## src/rtl/crypto_bus_fabric_pkg.sv

```systemverilog
// Shared definitions for the crypto bus fabric: FSM state encoding, fixed port IDs
// and the ID-width helper used to size the bus fields.
package crypto_bus_fabric_pkg;

  typedef enum logic {
    S_IDLE    = 1'b0,
    S_DELIVER = 1'b1
  } bus_state_e;

  localparam int ID_SHA = 1;

  // Ceiling log2, never below 1 so every derived field has at least one bit.
  function automatic int clog2(input int v);
    int r;
    r = 1;
    while ((1 << r) < v) r++;
    return r;
  endfunction

endpackage

```

## src/rtl/crypto_bus_fabric_rr_arbiter.sv

```systemverilog
// Combinational round-robin arbiter: grants the first requester strictly after
// last_grant, wrapping around the port list.
module rr_arbiter
  import crypto_bus_fabric_pkg::*;
#(
  parameter  int N    = 4,
  localparam int ID_W = clog2(N)
) (
  input  logic [N-1:0]    req,
  input  logic [ID_W-1:0] last_grant,
  output logic [N-1:0]    gnt_onehot,
  output logic [ID_W-1:0] gnt_id,
  output logic            any
);

  assign any = |req;

  // Walk from the farthest candidate to the nearest so the closest requester overrides.
  always_comb begin
    gnt_onehot = '0;
    gnt_id     = '0;
    for (int i = N; i >= 1; i--) begin
      logic [ID_W-1:0] idx;
      idx = ID_W'((int'(last_grant) + i) % N);
      if (req[idx]) begin
        gnt_onehot      = '0;
        gnt_onehot[idx] = 1'b1;
        gnt_id          = idx;
      end
    end
  end

endmodule

```

## src/rtl/crypto_bus_fabric.sv

```systemverilog
// Shared registered bus between N crypto blocks: round-robin grant, single-receiver
// delivery, completion on receiver ack or on timeout.
module crypto_bus_fabric
  import crypto_bus_fabric_pkg::*;
#(
  parameter  int N_PORTS     = 4,
  parameter  int DATA_W      = 8,
  parameter  int ACK_TIMEOUT = 15,
  localparam int ID_W        = clog2(N_PORTS)
) (
  input  logic                      clk,
  input  logic                      rst,
  input  logic [N_PORTS-1:0]        send_valid,
  input  logic [N_PORTS*DATA_W-1:0] send_data,
  input  logic [N_PORTS*ID_W-1:0]   send_dest,
  output logic [N_PORTS-1:0]        send_ready,
  output logic [N_PORTS-1:0]        send_err,
  output logic [N_PORTS-1:0]        recv_valid,
  output logic [DATA_W-1:0]         recv_data,
  output logic [ID_W-1:0]           recv_src,
  input  logic [N_PORTS-1:0]        recv_ack,
  output logic                      busy,
  output logic [ID_W-1:0]           grant_id
);

  localparam int ID_CTRL = N_PORTS - 1;
  localparam int TMR_W   = clog2(ACK_TIMEOUT + 1);

  bus_state_e          state_q;
  logic [ID_W-1:0]     last_grant_q;
  logic [ID_W-1:0]     src_q;
  logic [DATA_W-1:0]   data_q;
  logic [N_PORTS-1:0]  recv_valid_q;
  logic [N_PORTS-1:0]  send_ready_q;
  logic [N_PORTS-1:0]  send_err_q;
  logic                busy_q;
  logic [ID_W-1:0]     grant_id_q;
  logic [TMR_W-1:0]    timer_q;

  logic [N_PORTS-1:0]  arb_onehot;
  logic [ID_W-1:0]     arb_id;
  logic                arb_any;
  logic [DATA_W-1:0]   sel_data;
  logic [ID_W-1:0]     sel_dest;
  logic                dest_bad;
  logic                ack_hit;
  logic                expired;
  logic [N_PORTS-1:0]  src_onehot;

  rr_arbiter #(.N(N_PORTS)) u_arb (
    .req        (send_valid),
    .last_grant (last_grant_q),
    .gnt_onehot (arb_onehot),
    .gnt_id     (arb_id),
    .any        (arb_any)
  );

  always_comb begin
    sel_data = '0;
    sel_dest = '0;
    for (int i = 0; i < N_PORTS; i++) begin
      if (arb_onehot[i]) begin
        sel_data = send_data[i*DATA_W +: DATA_W];
        sel_dest = send_dest[i*ID_W +: ID_W];
      end
    end
  end

  assign dest_bad   = (sel_dest == arb_id) || (32'(sel_dest) >= 32'(N_PORTS));
  // recv_valid_q holds exactly the destination bit, so masking filters foreign acks.
  assign ack_hit    = |(recv_ack & recv_valid_q);
  assign expired    = (ACK_TIMEOUT != 0) && (timer_q == TMR_W'(ACK_TIMEOUT - 1));
  assign src_onehot = N_PORTS'(1) << src_q;

  always_ff @(posedge clk or posedge rst) begin
    if (rst) begin
      state_q      <= S_IDLE;
      last_grant_q <= ID_W'(ID_CTRL);
      src_q        <= '0;
      data_q       <= '0;
      recv_valid_q <= '0;
      send_ready_q <= '0;
      send_err_q   <= '0;
      busy_q       <= 1'b0;
      grant_id_q   <= '0;
      timer_q      <= '0;
    end else begin
      send_ready_q <= '0;
      send_err_q   <= '0;
      case (state_q)
        S_IDLE: begin
          if (arb_any) begin
            last_grant_q <= arb_id;
            grant_id_q   <= arb_id;
            src_q        <= arb_id;
            data_q       <= sel_data;
            timer_q      <= '0;
            if (dest_bad) begin
              send_err_q <= arb_onehot;
            end else begin
              recv_valid_q <= N_PORTS'(1) << sel_dest;
              busy_q       <= 1'b1;
              state_q      <= S_DELIVER;
            end
          end
        end
        S_DELIVER: begin
          // Ack is checked first so it wins over a timeout expiring in the same cycle.
          if (ack_hit || expired) begin
            recv_valid_q <= '0;
            busy_q       <= 1'b0;
            state_q      <= S_IDLE;
            if (ack_hit) send_ready_q <= src_onehot;
            else         send_err_q   <= src_onehot;
          end else begin
            timer_q <= timer_q + TMR_W'(1);
          end
        end
        default: state_q <= S_IDLE;
      endcase
    end
  end

  assign send_ready = send_ready_q;
  assign send_err   = send_err_q;
  assign recv_valid = recv_valid_q;
  assign recv_data  = data_q;
  assign recv_src   = src_q;
  assign busy       = busy_q;
  assign grant_id   = grant_id_q;

endmodule

```

## config.mk

```make
export PLATFORM = asap7
export DESIGN_NAME = crypto_bus_fabric
export DESIGN_NICKNAME = d
export VERILOG_FILES = /design/src/rtl/crypto_bus_fabric_pkg.sv /design/src/rtl/crypto_bus_fabric_rr_arbiter.sv /design/src/rtl/crypto_bus_fabric.sv
export SDC_FILE = /design/constraint.sdc
export NUM_CORES = 1
export LEC_CHECK = 0
export BUFFER_PORTS_ARGS = -buffer_cell BUFx4_ASAP7_75t_R
export CAP_MARGIN = 20
export CORE_AREA = 1 1 8.7 8.9
export CORNER = TC
export CTS_BUF_LIST = BUFx2_ASAP7_75t_R
export DETAILED_ROUTE_END_ITERATION = 10
export DIE_AREA = 0 0 9.7 9.9
export GPL_ROUTABILITY_DRIVEN = 0
export PLACE_DENSITY = 0.87
export SLEW_MARGIN = 20
export SYNTH_ARGS = -nofsm -noshare
export SYNTH_HDL_FRONTEND = slang
export SYNTH_SLANG_ARGS = --single-unit
```

## constraint.sdc

```tcl
# times in ps, capacitances in fF
create_clock -name clk -period 322 [get_ports clk]
set_clock_uncertainty 15 [all_clocks]
set_input_delay 32.2 -clock clk [delete_from_list [all_inputs] [get_ports clk]]
set_output_delay 32.2 -clock clk [all_outputs]
set_load 5 [all_outputs]
```

Word level (Yosys, flattened, before mapping)
Cells that the tools add are included.

word-level totals
  word-level logic and storage cells = 97
  bits in latches = 0
  memory bits (read-only) = 0
  memory bits (writable) = 0
  bits of input ports = 50
  memories kept = 0
  register bits = 30
  output and inout bits = 25

operators by class
  $mul = 0
  add/subtract/negate cells = 5
  muxes and demuxes = 55
  bitwise logic cells = 2
  div/mod/pow operators = 0
  $lt $le $gt $ge = 8
  reductions and logical operators = 10
  equal/unequal tests = 6
  shift operators = 2

operator list
  cell                                                                                 number
  4-bit 2-to-1 mux                                                                     16
  8-bit 2-to-1 mux                                                                     4
  4-bit one-hot mux with 2 select lines                                                3
  2-bit 2-to-1 mux                                                                     8
  1-bit 2-to-1 mux                                                                     14
  2-bit by 3-bit < comparator with 1-bit output, second input constant                 4
  1-bit binary-select mux with 2-bit select                                            4
  1-bit demux with 2-bit select                                                        4
  2-bit by 1-bit greater-or-equal comparator with 1-bit output, second input constant  4
  4-bit OR reduction                                                                   2
  1-bit by 2-bit left shift with 4-bit output, first input constant                    2
  2-bit inequality test, second input constant                                         3
  2-bit by 1-bit adder with 2-bit output, second input constant                        2
  2-bit adder, second input constant                                                   2
  4-bit by 1-bit adder with 4-bit output, second input constant                        1
  4-bit AND                                                                            1
  4-bit equality test, second input constant                                           1
  1-bit logical AND                                                                    4
  1-bit one-hot mux with 2 select lines                                                2
  2-bit AND reduction                                                                  2
  3-bit AND reduction                                                                  1
  2-bit equality test                                                                  1
  2-bit by 1-bit inequality test with 1-bit output, second input constant              1
  1-bit logical OR                                                                     1
  1-bit NOT                                                                            1

Depth between registers and ports, before layout
Gate-level depths: netlist (run 1).

  depth in word-level cells = 17
  mapped depth = 10
  mapped depth without buffers = 7

By module
A second synthesis (run 1) with hierarchy kept.

second synthesis, totals
  cells, all modules = 232
  area total of the unflattened synthesis = 30.151 um^2

by module, submodules not included
  module             instances  area an instance (um^2)  cells each  sequential area each (um^2)
  crypto_bus_fabric  1          26.900                   199         11.372
  rr_arbiter         1          3.251                    33          0.000

Worst setup path before layout (run 1)
Ideal clock, no wire load.

  path type = register to register
  from = register last_grant_q[1]
  to = register recv_valid_q[0] (netlist: recv_valid[0])
  period minus slack after synthesis = 325.5 ps
  path buffers = 3
  slack = -3.5 ps
  cell stages (with the launch flop) = 10
  data arrival time = 291.6 ps
  data required time = 288.1 ps
  library setup time = 18.9 ps
  cell sequence = DFFASRHQNx1 > BUFx6f > BUFx12f > AO21x1 > AO32x1 > AOI22x1 > AO221x1 > BUFx6f > AND5x1 > AO21x2

between the ends
  longest elaborated chain between the ends = 17
  elaborated cells between the ends (all ways) = 51
  classes of those cells = add/sub (4); order compare (8); eq/ne (2); shift (1); mux (31); reduce/logical (5)

RTL lines
  item                                                                                                                                                        RTL line                            source
  start, declared                                                                                                                                             crypto_bus_fabric.sv:30             logic [ID_W-1:0] last_grant_q;
  start signal, assigned                                                                                                                                      crypto_bus_fabric.sv:78             last_grant_q <= ID_W'(ID_CTRL);
  start signal, assigned                                                                                                                                      crypto_bus_fabric.sv:93             last_grant_q <= arb_id;
  2-bit by 1-bit adder with 2-bit output                                                                                                                      crypto_bus_fabric_rr_arbiter.sv:24  idx = ID_W'((int'(last_grant) + i) % N);
  2-bit by 3-bit < comparator with 1-bit output (implied by the code) / 2-bit by 1-bit greater-or-equal comparator with 1-bit output (equally long branches)  crypto_bus_fabric_rr_arbiter.sv:27  gnt_onehot[idx] = 1'b1;
  1-bit logical AND (implied by the code)                                                                                                                     crypto_bus_fabric_rr_arbiter.sv:27
  1-bit 2-to-1 mux (implied by the code)                                                                                                                      crypto_bus_fabric_rr_arbiter.sv:27
  1-bit demux with 2-bit select                                                                                                                               crypto_bus_fabric_rr_arbiter.sv:27
  4-bit 2-to-1 mux (4 in a row)                                                                                                                               crypto_bus_fabric_rr_arbiter.sv:25  if (req[idx]) begin
  2-bit 2-to-1 mux (4 in a row)                                                                                                                               crypto_bus_fabric.sv:62             if (arb_onehot[i]) begin
  1-bit by 2-bit left shift with 4-bit output                                                                                                                 crypto_bus_fabric.sv:101            recv_valid_q <= N_PORTS'(1) << sel_dest;
  4-bit 2-to-1 mux                                                                                                                                            crypto_bus_fabric.sv:98             if (dest_bad) begin
  4-bit 2-to-1 mux                                                                                                                                            crypto_bus_fabric.sv:92             if (arb_any) begin
  4-bit one-hot mux with 2 select lines                                                                                                                       crypto_bus_fabric.sv:90             case (state_q)
  end signal, assigned                                                                                                                                        crypto_bus_fabric.sv:101
  end, declared                                                                                                                                               crypto_bus_fabric.sv:33             logic [N_PORTS-1:0] recv_valid_q;

Several ways; a longest one is shown, not always the timed one. The select of a mux whose other input is x is not followed.
A chain may end at the register's enable or synchronous reset.

Worst setup path in the final report (run 1)
  from = register last_grant_q[1]
  to = register recv_valid_q[1] (netlist: recv_valid[1])

Same word-level chain as after synthesis.

==> metrics.txt, run 1 <==
PortBufs=74; vias in the first global route=2363; Worst slew margin=0.702; CP max stage cell=DFFASRHQNx1; Compound-Gate Fraction of Synth Area=0.320; M2 WL=189 microns; Total Negative Setup Slacks=-78.6 ps; Simple-Gate Fraction of Synth Area=0.141; CTS tree=done; cells after synthesis=195; DRC=0; vias per std cell=6.46; full die area=96.0 sq um; routed length on M3=312 microns; YS warnings=1; worst stage delay on the critical path=73 ps; Distinct cells, synth=38; crit-path cells=BUFx6f, OAI22x1, AND4x1, AO211x2, AO21x1, AO221x2, AND5x1, AO21x2; area delta synth->final=41.6%; NumNets Final=363; failing checks=setup timing; Final WS setup=-11.6 ps; post-DP HPWL=505 microns; Post-Synthesis Cell Area=27.6 sq um; fin crit share=1.04; CP Max Fanout=11; Final min period=334 ps; DRT iter0 DRCs=97; die width=9.70 microns; max-slew violations=0; WHS=4.93 ps; Max Freq=3000 MHz; WL final=630 microns; Detail Route Antenna Nets=0; initial core utilization=0.476; clock-pin slew on the worst setup and hold paths=30 ps; FFs w/ async S/R, synth=1.00; Core Rows=28; crit path kind=reg -> reg; fin cells=370; Vias=2392; placed cell count=360; Tot GR Track Use=0.0830; Slew @ Worst Pin=95.3 ps; startpoint types=register; clock latency on the worst-skew pair=51 ps; Leakage=29.8 nW; first-pass GRT wire length=1030 microns; Seq/Total Area, Yosys=0.412; CTS H-Tree Depth=2; main area contributors after synthesis=DFFASRHQNx1, AO221x1, OA21x2; clock share of power=0.081; VDD IR-drop max=4420 uV; post-synthesis adder-cell area fraction=0; area share of the largest cell type after synthesis=0.412; combinational power share=0.659; total CTS buffers=5; Root Driver=BUFx2; Power Total=732 uW; max_cap viols=0; share of layout cells above drive strength 1=0.459; Avg Cell Area, Syn=0.142 sq um; Req. time, crit path=342 ps; Setup violations, final=8; Core Region=58.0 sq um; P_int=416 uW; hold crit path type=in -> async; Power Dens Cells=18700 nW/um^2; I/O pins=75; drt wl/cell=1.70 microns; Ant. Diodes=0; ys flop type=DFFASRHQNx1; clk sinks=30; unrepaired setup endpoints after global routing=true; largest net degree at the start of global routing=22; DP Worst Slack=-16.2 ps; grt ovf=0; WL M4=78 microns; Pre-antenna DRT Iters=5; outcome=finished, violations left; XOR/XNOR Fraction of Synth Area=0.0116; crit path DAT=354 ps; Net Sw Power=316 uW; largest family of logic cells by synthesized area=compound AO/OA/AOI/OAI gates; post-synth top area cell=DFFASRHQNx1; Reg power frac=0.260; final hold vios=0; clk buf depth=2; crit end category=register; Sw Ratio=0.431; register bit total from synthesis=30; Die H=9.90 microns
-- critical path, delay by kind of cell (launching register included) --
kind                   cells  cell delay [ps]
AO/OA/AOI/OAI              5              119
AND/OR/NAND/NOR            2               78
flip-flops                 1               73
buffers and inverters      1               31
-- placed cells by master (no fill, tap or decap), types with 3 or more instances in the layout --
master,Yosys,routed
AND2x2,8,8
AND3x1,9,9
AND5x1,4,4
AO21x1,9,9
AO21x2,4,4
AO221x1,17,16
AO22x1,4,4
AO32x1,4,4
AOI21x1,4,4
AOI22x1,4,4
BUFx2,7,6
BUFx3,2,21
BUFx4,0,74
DFFASRHQNx1,30,30
INVx1,34,34
NAND2x1,3,3
NOR2x1,6,6
OA21x2,15,15
OAI21x1,4,4
OR4x1,3,3
TIEHIx1,1,30
-- metal layers --
layer,vias to the layer above,track usage,share of wire
M1,903,-,-
M6,0,0,0
M4,45,0.0223,0.12
M7,-,0,0
M5,0,0.0493,0.078
M3,207,0.175,0.50
M2,1237,0.160,0.30
-- per-stage QoR --
stage / instance area [sq um] / utilization
after floorplan: 28.9 / -
after global placement: 38.3 / 0.661
after detailed placement: 38.3 / 0.661
after CTS: 39.0 / 0.673
after global routing: 39.1 / 0.674
final: 39.1 / 0.674
-- power by group through the flow --
stage               logic (mW)  registers [mW]  clock network [mW]
floorplan                0.363           0.187                   0
global placement         0.473           0.193                   0
detailed placement       0.478           0.194                   0
CTS                      0.480           0.191              0.0590
global route             0.502           0.193              0.0622
finish                   0.482           0.191              0.0590
-- repair_timing --
item	in CTS	in global routing
setup endpoints to repair	8	8
gates cloned	0	0
resized for setup	1	0
hold endpoints to repair	7	0
setup buffers	0	1
hold buffers	1	0
pin swaps	1	1
-- worst paths after layout --
kind | from | end | slack [ps] | cells past startpoint
max in group asynchronous | rst | timer_q[0]$_DFFE_PP0P_ | 202 | 4
worst max-delay path | last_grant_q[1]$_DFFE_PP1P_ | recv_valid[1]$_DFFE_PP0P_ | -12 | 8
min in group clk | send_data[29] | recv_data[5]$_DFFE_PP0P_ | 7 | 3
worst max register to register | last_grant_q[1]$_DFFE_PP1P_ | recv_valid[1]$_DFFE_PP0P_ | -12 | 8
worst min-delay path | rst | recv_data[0]$_DFFE_PP0P_ | 5 | 3
worst min register to register | busy$_DFFE_PP0P_ | busy$_DFFE_PP0P_ | 44 | 1
-- registers in the layout (all words and copies together), names as in the netlist --
name and flops:
busy 1, grant_id 2, last_grant_q 2, recv_data 8, recv_valid 4, send_err 4, send_ready 4, state_q 1
timer_q 4
-- synthesized netlist by cell type, drive strengths merged (2+ instances only) --
master,number
BUF,15
AO32,4
OR4,3
OA21,15
OA211,2
OAI21,4
DFFASRHQN,30
AO221,17
AND2,8
NAND2,3
NOR2,7
AOI21,4
AOI22,4
AO22,5
AND5,4
INV,35
AO21,13
OR2,2
AND3,9
-- cell type report --
cell class	instances	area, sq um
Clock buffer	5	0.365
Clock inverter	3	0.204
Fill cell	320	18.9
Inverter	35	1.55
Multi-Input combinational cell	114	13.0
Sequential cell	30	11.4
Tap cell	56	1.63
Tie cell	30	1.31
Timing Repair Buffer	97	9.61
-- cells by family (layout without fill, tap and decap cells) --
| group | count (synthesis) | after routing |
|---|---|---|
| buf+inv | 50 | 140 |
| flops | 30 | 30 |
| compound gates | 72 | 72 |
| xor+xnor | 2 | 2 |
| simple gates | 40 | 40 |
| other cells | 1 | 30 |
Power figures use the tool's default switching activity.
==> run 2, diff against run 1 <==
Settings changed: SETUP_SLACK_MARGIN set to 40.0.
==> metrics.txt, run 2 (synthesis gave the netlist of run 1 again) <==
crit path DAT=355 ps (was 354 ps); Total Negative Setup Slacks=-108 ps (was -78.6 ps); worst reg2reg path depth=9 (was 8); I/O pins=75 (unchanged); Tot GR Track Use=0.0832 (was 0.0830); Slew @ Worst Pin=154 ps (was 95.3 ps); VDD IR-drop max=4930 uV (was 4420 uV); hold crit path type=in -> async (unchanged); max-slew violations=0 (unchanged); NumNets Final=367 (was 363); full die area=96.0 sq um (unchanged); Setup crit end=recv_valid[3]$_DFFE_PP0P_ (was recv_valid[1]$_DFFE_PP0P_); Max Freq=2960 MHz (was 3000 MHz); Leakage=31.6 nW (was 29.8 nW); post-DP HPWL=518 microns (was 505 microns); Worst slew margin=0.520 (was 0.702); R2R Path End=recv_valid[3]$_DFFE_PP0P_ (was recv_valid[1]$_DFFE_PP0P_); Die H=9.90 microns (unchanged); area delta synth->final=46.8% (was 41.6%); vias per std cell=6.42 (was 6.46); Critical Path Start=last_grant_q[1]$_DFFE_PP1P_ (unchanged); WHS=5.85 ps (was 4.93 ps); DRC=0 (unchanged); initial core utilization=0.476 (unchanged); CTS tree=done (unchanged); max FFs per register=8 (unchanged); Final WS setup=-15.9 ps (was -11.6 ps); CP Max Fanout=8 (was 11); Vias=2400 (was 2392); fin crit share=1.05 (was 1.04); DRT iter0 DRCs=70 (was 97); drt wl/cell=1.72 microns (was 1.70 microns); R2R setup slack=-16 ps (was -12 ps); Req. time, crit path=339 ps (was 342 ps); Core Region=58.0 sq um (unchanged); Pre-antenna DRT Iters=3 (was 5); CTS H-Tree Depth=2 (unchanged); outcome=finished, violations left (unchanged); commonest non-fill, non-tap cells in the layout=BUFx4, DFFASRHQNx1, TIEHIx1 (was BUFx4, INVx1, DFFASRHQNx1, TIEHIx1, BUFx3); clk sinks=30 (unchanged); Detail Route Antenna Nets=0 (unchanged); failing checks=setup timing (unchanged); crit path kind=reg -> reg (unchanged); first-pass GRT wire length=1050 microns (was 1030 microns); Ant. Diodes=0 (unchanged); clock latency on the worst-skew pair=50 ps (was 51 ps); clock-pin slew on the worst setup and hold paths=29 ps (was 30 ps); worst r2r src=last_grant_q[1]$_DFFE_PP1P_ (unchanged); Core Rows=28 (unchanged); vias in the first global route=2298 (was 2363); total CTS buffers=5 (unchanged); Final min period=338 ps (was 334 ps); clk buf depth=2 (unchanged); max_cap viols=0 (unchanged); fin cells=374 (was 370); grt ovf=0 (unchanged); unrepaired setup endpoints after global routing=true (unchanged); largest net degree at the start of global routing=18 (was 22); die width=9.70 microns (unchanged); PortBufs=74 (unchanged); share of layout cells above drive strength 1=0.503 (was 0.459); WL final=643 microns (was 630 microns); placed cell count=358 (was 360); final hold vios=0 (unchanged); Power Dens Cells=18900 nW/um^2 (was 18700 nW/um^2); Hold Buf Count CTS=0 (was 1); Setup violations, final=8 (unchanged); startpoint types=register (unchanged); crit end category=register (unchanged); commonest non-fill, non-tap cell in the layout=BUFx4 (unchanged); Root Driver=BUFx2 (unchanged)
-- run 2: cell types whose count changed in the layout (fill, tap and decap cells not counted), moves of 2 or more --
cell    previous run  this run
AND5x1             4         0
AND5x2             0         4
AO22x1             4         2
AO22x2             1         3
BUFx6f             1         5
INVx1             34        28
INVx2              2         8
-- run 2: layout make-up --
class                   instances  area, sq um
clock buffers                   6        0.437
clock inverters                 2        0.117
fillers                       298         17.5
inverters                      35         1.65
multi-input cells             114         13.8
flip-flops and latches         30         11.4
well taps                      56         1.63
tie cells                      30         1.31
repair buffers                101         10.2
-- run 2: repair_timing --
| action | in CTS | in global routing |
|---|---|---|
| pin swaps | 8 | 16 |
| setup buffers | 4 | 3 |
| endpoints found under the setup margin | 19 | 19 |
| endpoints found under the hold margin | 0 | 0 |
| gates cloned | 0 | 1 |
| gates resized for setup | 3 | 3 |
-- run 2: worst max-delay path, stage by stage (launching register included) --
cell         delay, ps
DFFASRHQNx1         68
BUFx6f              25
OAI21x1             10
OA211x2             44
AO211x2             29
AO21x1              24
AO221x1             32
BUFx6f              24
OAI21x1             21
AO21x2              24
-- run 2: through the flow --
step | util | instance area, sq um | power [mW] | setup WS, ps
after floorplan | - | 29.7 | 0.567 | 3.35
after global placement | 0.673 | 39.0 | 0.682 | -0.825
after detailed placement | 0.673 | 39.0 | 0.690 | -8.04
after CTS | 0.690 | 40.0 | 0.755 | -11.5
after global routing | 0.699 | 40.5 | 0.793 | -21.6
final | 0.699 | 40.5 | 0.767 | -15.9
-- run 2: how the worst min path moves through the flow --
stage,endpoint,slack (ps)
after floorplan,busy$_DFFE_PP0P_,43
after global placement,busy$_DFFE_PP0P_,45
after detailed placement,busy$_DFFE_PP0P_,47
after CTS,recv_data[4]$_DFFE_PP0P_,4
after global routing,grant_id[1]$_DFFE_PP0P_,5
final,grant_id[1]$_DFFE_PP0P_,6
-- run 2: metal layers --
metal	global-route usage	vias to the layer above	wire, microns
M3	0.174	173	324
M7	0	-	0
M1	-	911	-
M6	0	0	0
M5	0.0471	0	55
M4	0.0203	51	60
M2	0.166	1265	202
-- run 2: power by group --
part | switching (mW) | internal [mW]
clock | 0.0372 | 0.0204
combinational | 0.265 | 0.254
sequential | 0.0279 | 0.162
total | 0.330 | 0.436
==> run 3, diff against run 2 <==
--- a/config.mk
+++ b/config.mk
@@ -6,13 +6,14 @@
 export NUM_CORES = 1
 export LEC_CHECK = 0
+export ABC_AREA = 1
 export BUFFER_PORTS_ARGS = -buffer_cell BUFx4_ASAP7_75t_R
 export CAP_MARGIN = 20
-export CORE_AREA = 1 1 8.7 8.9
+export CORE_AREA = 1 1 8.9 9.1
 export CORNER = TC
 export CTS_BUF_LIST = BUFx2_ASAP7_75t_R
 export DETAILED_ROUTE_END_ITERATION = 10
-export DIE_AREA = 0 0 9.7 9.9
+export DIE_AREA = 0 0 9.9 10.1
 export GPL_ROUTABILITY_DRIVEN = 0
-export PLACE_DENSITY = 0.87
+export PLACE_DENSITY = 0.94
 export SETUP_SLACK_MARGIN = 40.0
 export SLEW_MARGIN = 20
==> constraint.sdc (replaced) <==
# times in ps, capacitances in fF
create_clock -name clk -period 418 [get_ports clk]
set_clock_uncertainty 15 [all_clocks]
set_input_delay 20.9 -clock clk [delete_from_list [all_inputs] [get_ports clk]]
set_output_delay 20.9 -clock clk [all_outputs]
set_load 5 [all_outputs]
==> metrics.txt, run 3 <==
outcome=finished, final reports clean (was finished, violations left); startpoint types=register (unchanged); routed length on M3=410 microns (was 324 microns); worst stage delay on the critical path=78 ps (was 68 ps); Total Negative Setup Slacks=0 ps (was -108 ps); post-synth top area cell=DFFASRHQNx1 (unchanged); VDD IR-drop max=5730 uV (was 4930 uV); Seq/Total Area, Yosys=0.325 (was 0.412); combinational power share=0.785 (was 0.677); max FFs per register=8 (unchanged); count leader, synth=INVx1 (unchanged); max_cap viols=0 (unchanged); total CTS buffers=5 (unchanged); commonest non-fill, non-tap cell in the layout=BUFx4 (unchanged); I/O pins=75 (unchanged); Buf/Inv on CP=3 (was 2); Post-Synthesis Cell Area=35.0 sq um (was 27.6 sq um); WL M4=70 microns (was 60 microns); CTS tree=done (unchanged); commonest non-fill, non-tap cells in the layout=BUFx4, INVx1, DFFASRHQNx1, TIEHIx1, NOR2x1 (was BUFx4, DFFASRHQNx1, TIEHIx1); P_int=442 uW (was 436 uW); Root Driver=BUFx2 (unchanged); crit-path cells=BUFx6f, BUFx6f, INVx4, AND4x1, NOR2x1, OAI21x1, NAND2x2, AOI21x1, NOR3x2, XOR2x1, AOI21x1, OAI21x1, NAND2x2 (was BUFx6f, OAI21x1, OA211x2, AO211x2, AO21x1, AO221x1, BUFx6f, OAI21x1, AO21x2); Crit path max-delay family=compound AO/OA/AOI/OAI gates (unchanged); Power Dens Cells=18300 nW/um^2 (was 18900 nW/um^2); clock share of power=0.052 (was 0.075); area delta synth->final=36.7% (was 46.8%); initial core utilization=0.571 (was 0.476); grt ovf=0 (unchanged); worst r2r src=last_grant_q[0]$_DFFE_PP1P_ (was last_grant_q[1]$_DFFE_PP1P_); clk sinks=30 (unchanged); CTS H-Tree Depth=2 (unchanged); Avg Cell Area, Syn=0.130 sq um (was 0.142 sq um); crit path kind=reg -> reg (unchanged); Detail Route Antenna Nets=0 (unchanged); Reg power frac=0.163 (was 0.248); CP Max Fanout=7 (was 8); area share of the largest cell type after synthesis=0.325 (was 0.412); Leakage=35.8 nW (was 31.6 nW); unrepaired setup endpoints after global routing=true (unchanged); Vias=2885 (was 2400); DRT iter0 DRCs=59 (was 70); final hold vios=0 (unchanged); share of layout cells above drive strength 1=0.393 (was 0.503); Ant. Diodes=0 (unchanged); Slew @ Worst Pin=124 ps (was 154 ps); Tot GR Track Use=0.0966 (was 0.0832); DRC=0 (unchanged); drt wl/cell=1.70 microns (was 1.72 microns); Final min period=409 ps (was 338 ps); vias in the first global route=2857 (was 2298); NumNets Final=451 (was 367); Power Total=874 uW (was 767 uW); CP max stage cell=DFFASRHQNx1 (unchanged); largest net degree at the start of global routing=17 (was 18); Worst slew margin=0.613 (was 0.520); post-DP HPWL=610 microns (was 518 microns); Final Util=0.781 (was 0.699); die width=9.90 microns (was 9.70 microns); Distinct cells, synth=37 (was 38); worst reg2reg path depth=13 (was 9); clock latency on the worst-skew pair=52 ps (was 50 ps); PortBufs=74 (unchanged); hold crit path type=in -> async (unchanged); clk buf depth=2 (unchanged); Sw Ratio=0.495 (was 0.431); Commonest cells post-synth=INVx1, DFFASRHQNx1, NOR2x1 (was INVx1, DFFASRHQNx1, AO221x1); first-pass GRT wire length=1250 microns (was 1050 microns); register bit total from synthesis=30 (unchanged); R2R setup slack=9 ps (was -16 ps); Net Sw Power=432 uW (was 330 uW); clock-pin slew on the worst setup and hold paths=33 ps (was 29 ps); Die H=10.1 microns (was 9.90 microns); Core Region=61.3 sq um (was 58.0 sq um); Core Rows=29 (was 28); Pre-antenna DRT Iters=4 (was 3); cells after synthesis=269 (was 195); R2R Path End=recv_valid[2]$_DFFE_PP0P_ (was recv_valid[3]$_DFFE_PP0P_); ys flop type=DFFASRHQNx1 (unchanged); crit end category=register (unchanged); crit path DAT=427 ps (was 355 ps); M2 WL=228 microns (was 202 microns); main area contributors after synthesis=DFFASRHQNx1, NOR2x1, INVx1 (was DFFASRHQNx1, AO221x1, OA21x2); vias per std cell=6.27 (was 6.42); Setup violations, final=0 (was 8); Req. time, crit path=436 ps (was 339 ps); YS warnings=1 (unchanged); WL final=780 microns (was 643 microns); full die area=100 sq um (was 96.0 sq um); FFs w/ async S/R, synth=1.00 (unchanged); max-slew violations=0 (unchanged); fin crit share=0.979 (was 1.05); Max Freq=2440 MHz (was 2960 MHz)
[run 3: cell types whose count changed after synthesis, moves of 5 or more]
cell	previous run	this run
NAND2x2	0	8
AOI21x1	4	9
AO21x1	9	17
OA21x2	15	2
NOR2x1	6	25
OR3x1	1	8
NAND3x1	1	9
AO221x1	17	8
OAI21x1	4	15
NAND2x1	3	20
INVx1	34	48
OA22x2	0	8
[run 3: worst max path at each step]
stage,start,endpoint,cells past startpoint
after detailed placement,last_grant_q[0]$_DFFE_PP1P_,recv_valid[0]$_DFFE_PP0P_,13
after CTS,last_grant_q[0]$_DFFE_PP1P_,recv_valid[0]$_DFFE_PP0P_,14
after floorplan,last_grant_q[0]$_DFFE_PP1P_,recv_valid[0]$_DFFE_PP0P_,12
after global placement,last_grant_q[0]$_DFFE_PP1P_,recv_valid[0]$_DFFE_PP0P_,13
final,last_grant_q[0]$_DFFE_PP1P_,recv_valid[2]$_DFFE_PP0P_,13
after global routing,last_grant_q[0]$_DFFE_PP1P_,recv_valid[2]$_DFFE_PP0P_,13
[run 3: power groups by stage]
stage                     clock, mW  sequential (mW)  combinational, mW
after global routing         0.0480            0.144              0.714
after detailed placement          0            0.144              0.603
after global placement            0            0.144              0.594
after CTS                    0.0451            0.142              0.664
after floorplan                   0            0.144              0.516
final                        0.0452            0.143              0.687
[run 3: layer usage]
layer	up-vias	part of all wire	GRT usage
M5	0	0.091	0.0500
M7	-	0	0
M6	0	0	0
M2	1486	0.29	0.183
M1	1121	-	-
M4	66	0.090	0.0223
M3	212	0.53	0.215
[run 3: cells by family (layout without fill, tap and decap cells)]
| logic type | Yosys count | after routing | synth area share |
|---|---|---|---|
| simple gates | 95 | 95 | 0.280 |
| other cells | 1 | 30 | 0.00125 |
| flops | 30 | 30 | 0.325 |
| xor+xnor | 5 | 5 | 0.0233 |
| buf+inv | 64 | 168 | 0.110 |
| compound gates | 74 | 74 | 0.260 |
[run 3: area by class of cell]
| cell class | instances | area (sq um) |
|---|---|---|
| clock inverter | 3 | 0.190 |
| fill | 270 | 13.4 |
| inverter | 52 | 2.43 |
| clock buffer | 5 | 0.365 |
| multi-input combinational | 174 | 19.8 |
| timing repair buffer | 108 | 10.7 |
| sequential | 30 | 11.4 |
| tap | 58 | 1.69 |
| tie | 30 | 1.31 |
[run 3: stage by stage]
stage | setup WS (ps) | instances | area [sq um] | hold slack [ps]
after floorplan | 33.3 | 298 | 36.3 | 33.1
after global placement | 17.4 | 426 | 44.8 | 45.9
after detailed placement | 7.01 | 426 | 44.8 | 46.9
after CTS | 17.8 | 454 | 47.3 | 0.384
after global routing | 0.185 | 460 | 47.9 | 0.405
final | 8.91 | 460 | 47.9 | 1.91
[run 3: tightest hold or removal path: stages]
cell and delay, ps:
BUFx2 15, BUFx4 24, INVx1 50
[run 3: timing repair]
action | 4_1_cts | 5_1_grt
pin swaps | 22 | 26
hold endpoints to repair | 22 | 3
setup buffers | 10 | 3
setup endpoints to repair | 10 | 16
gates cloned | 2 | 0
hold buffers | 8 | 3
gates resized for setup | 3 | 3
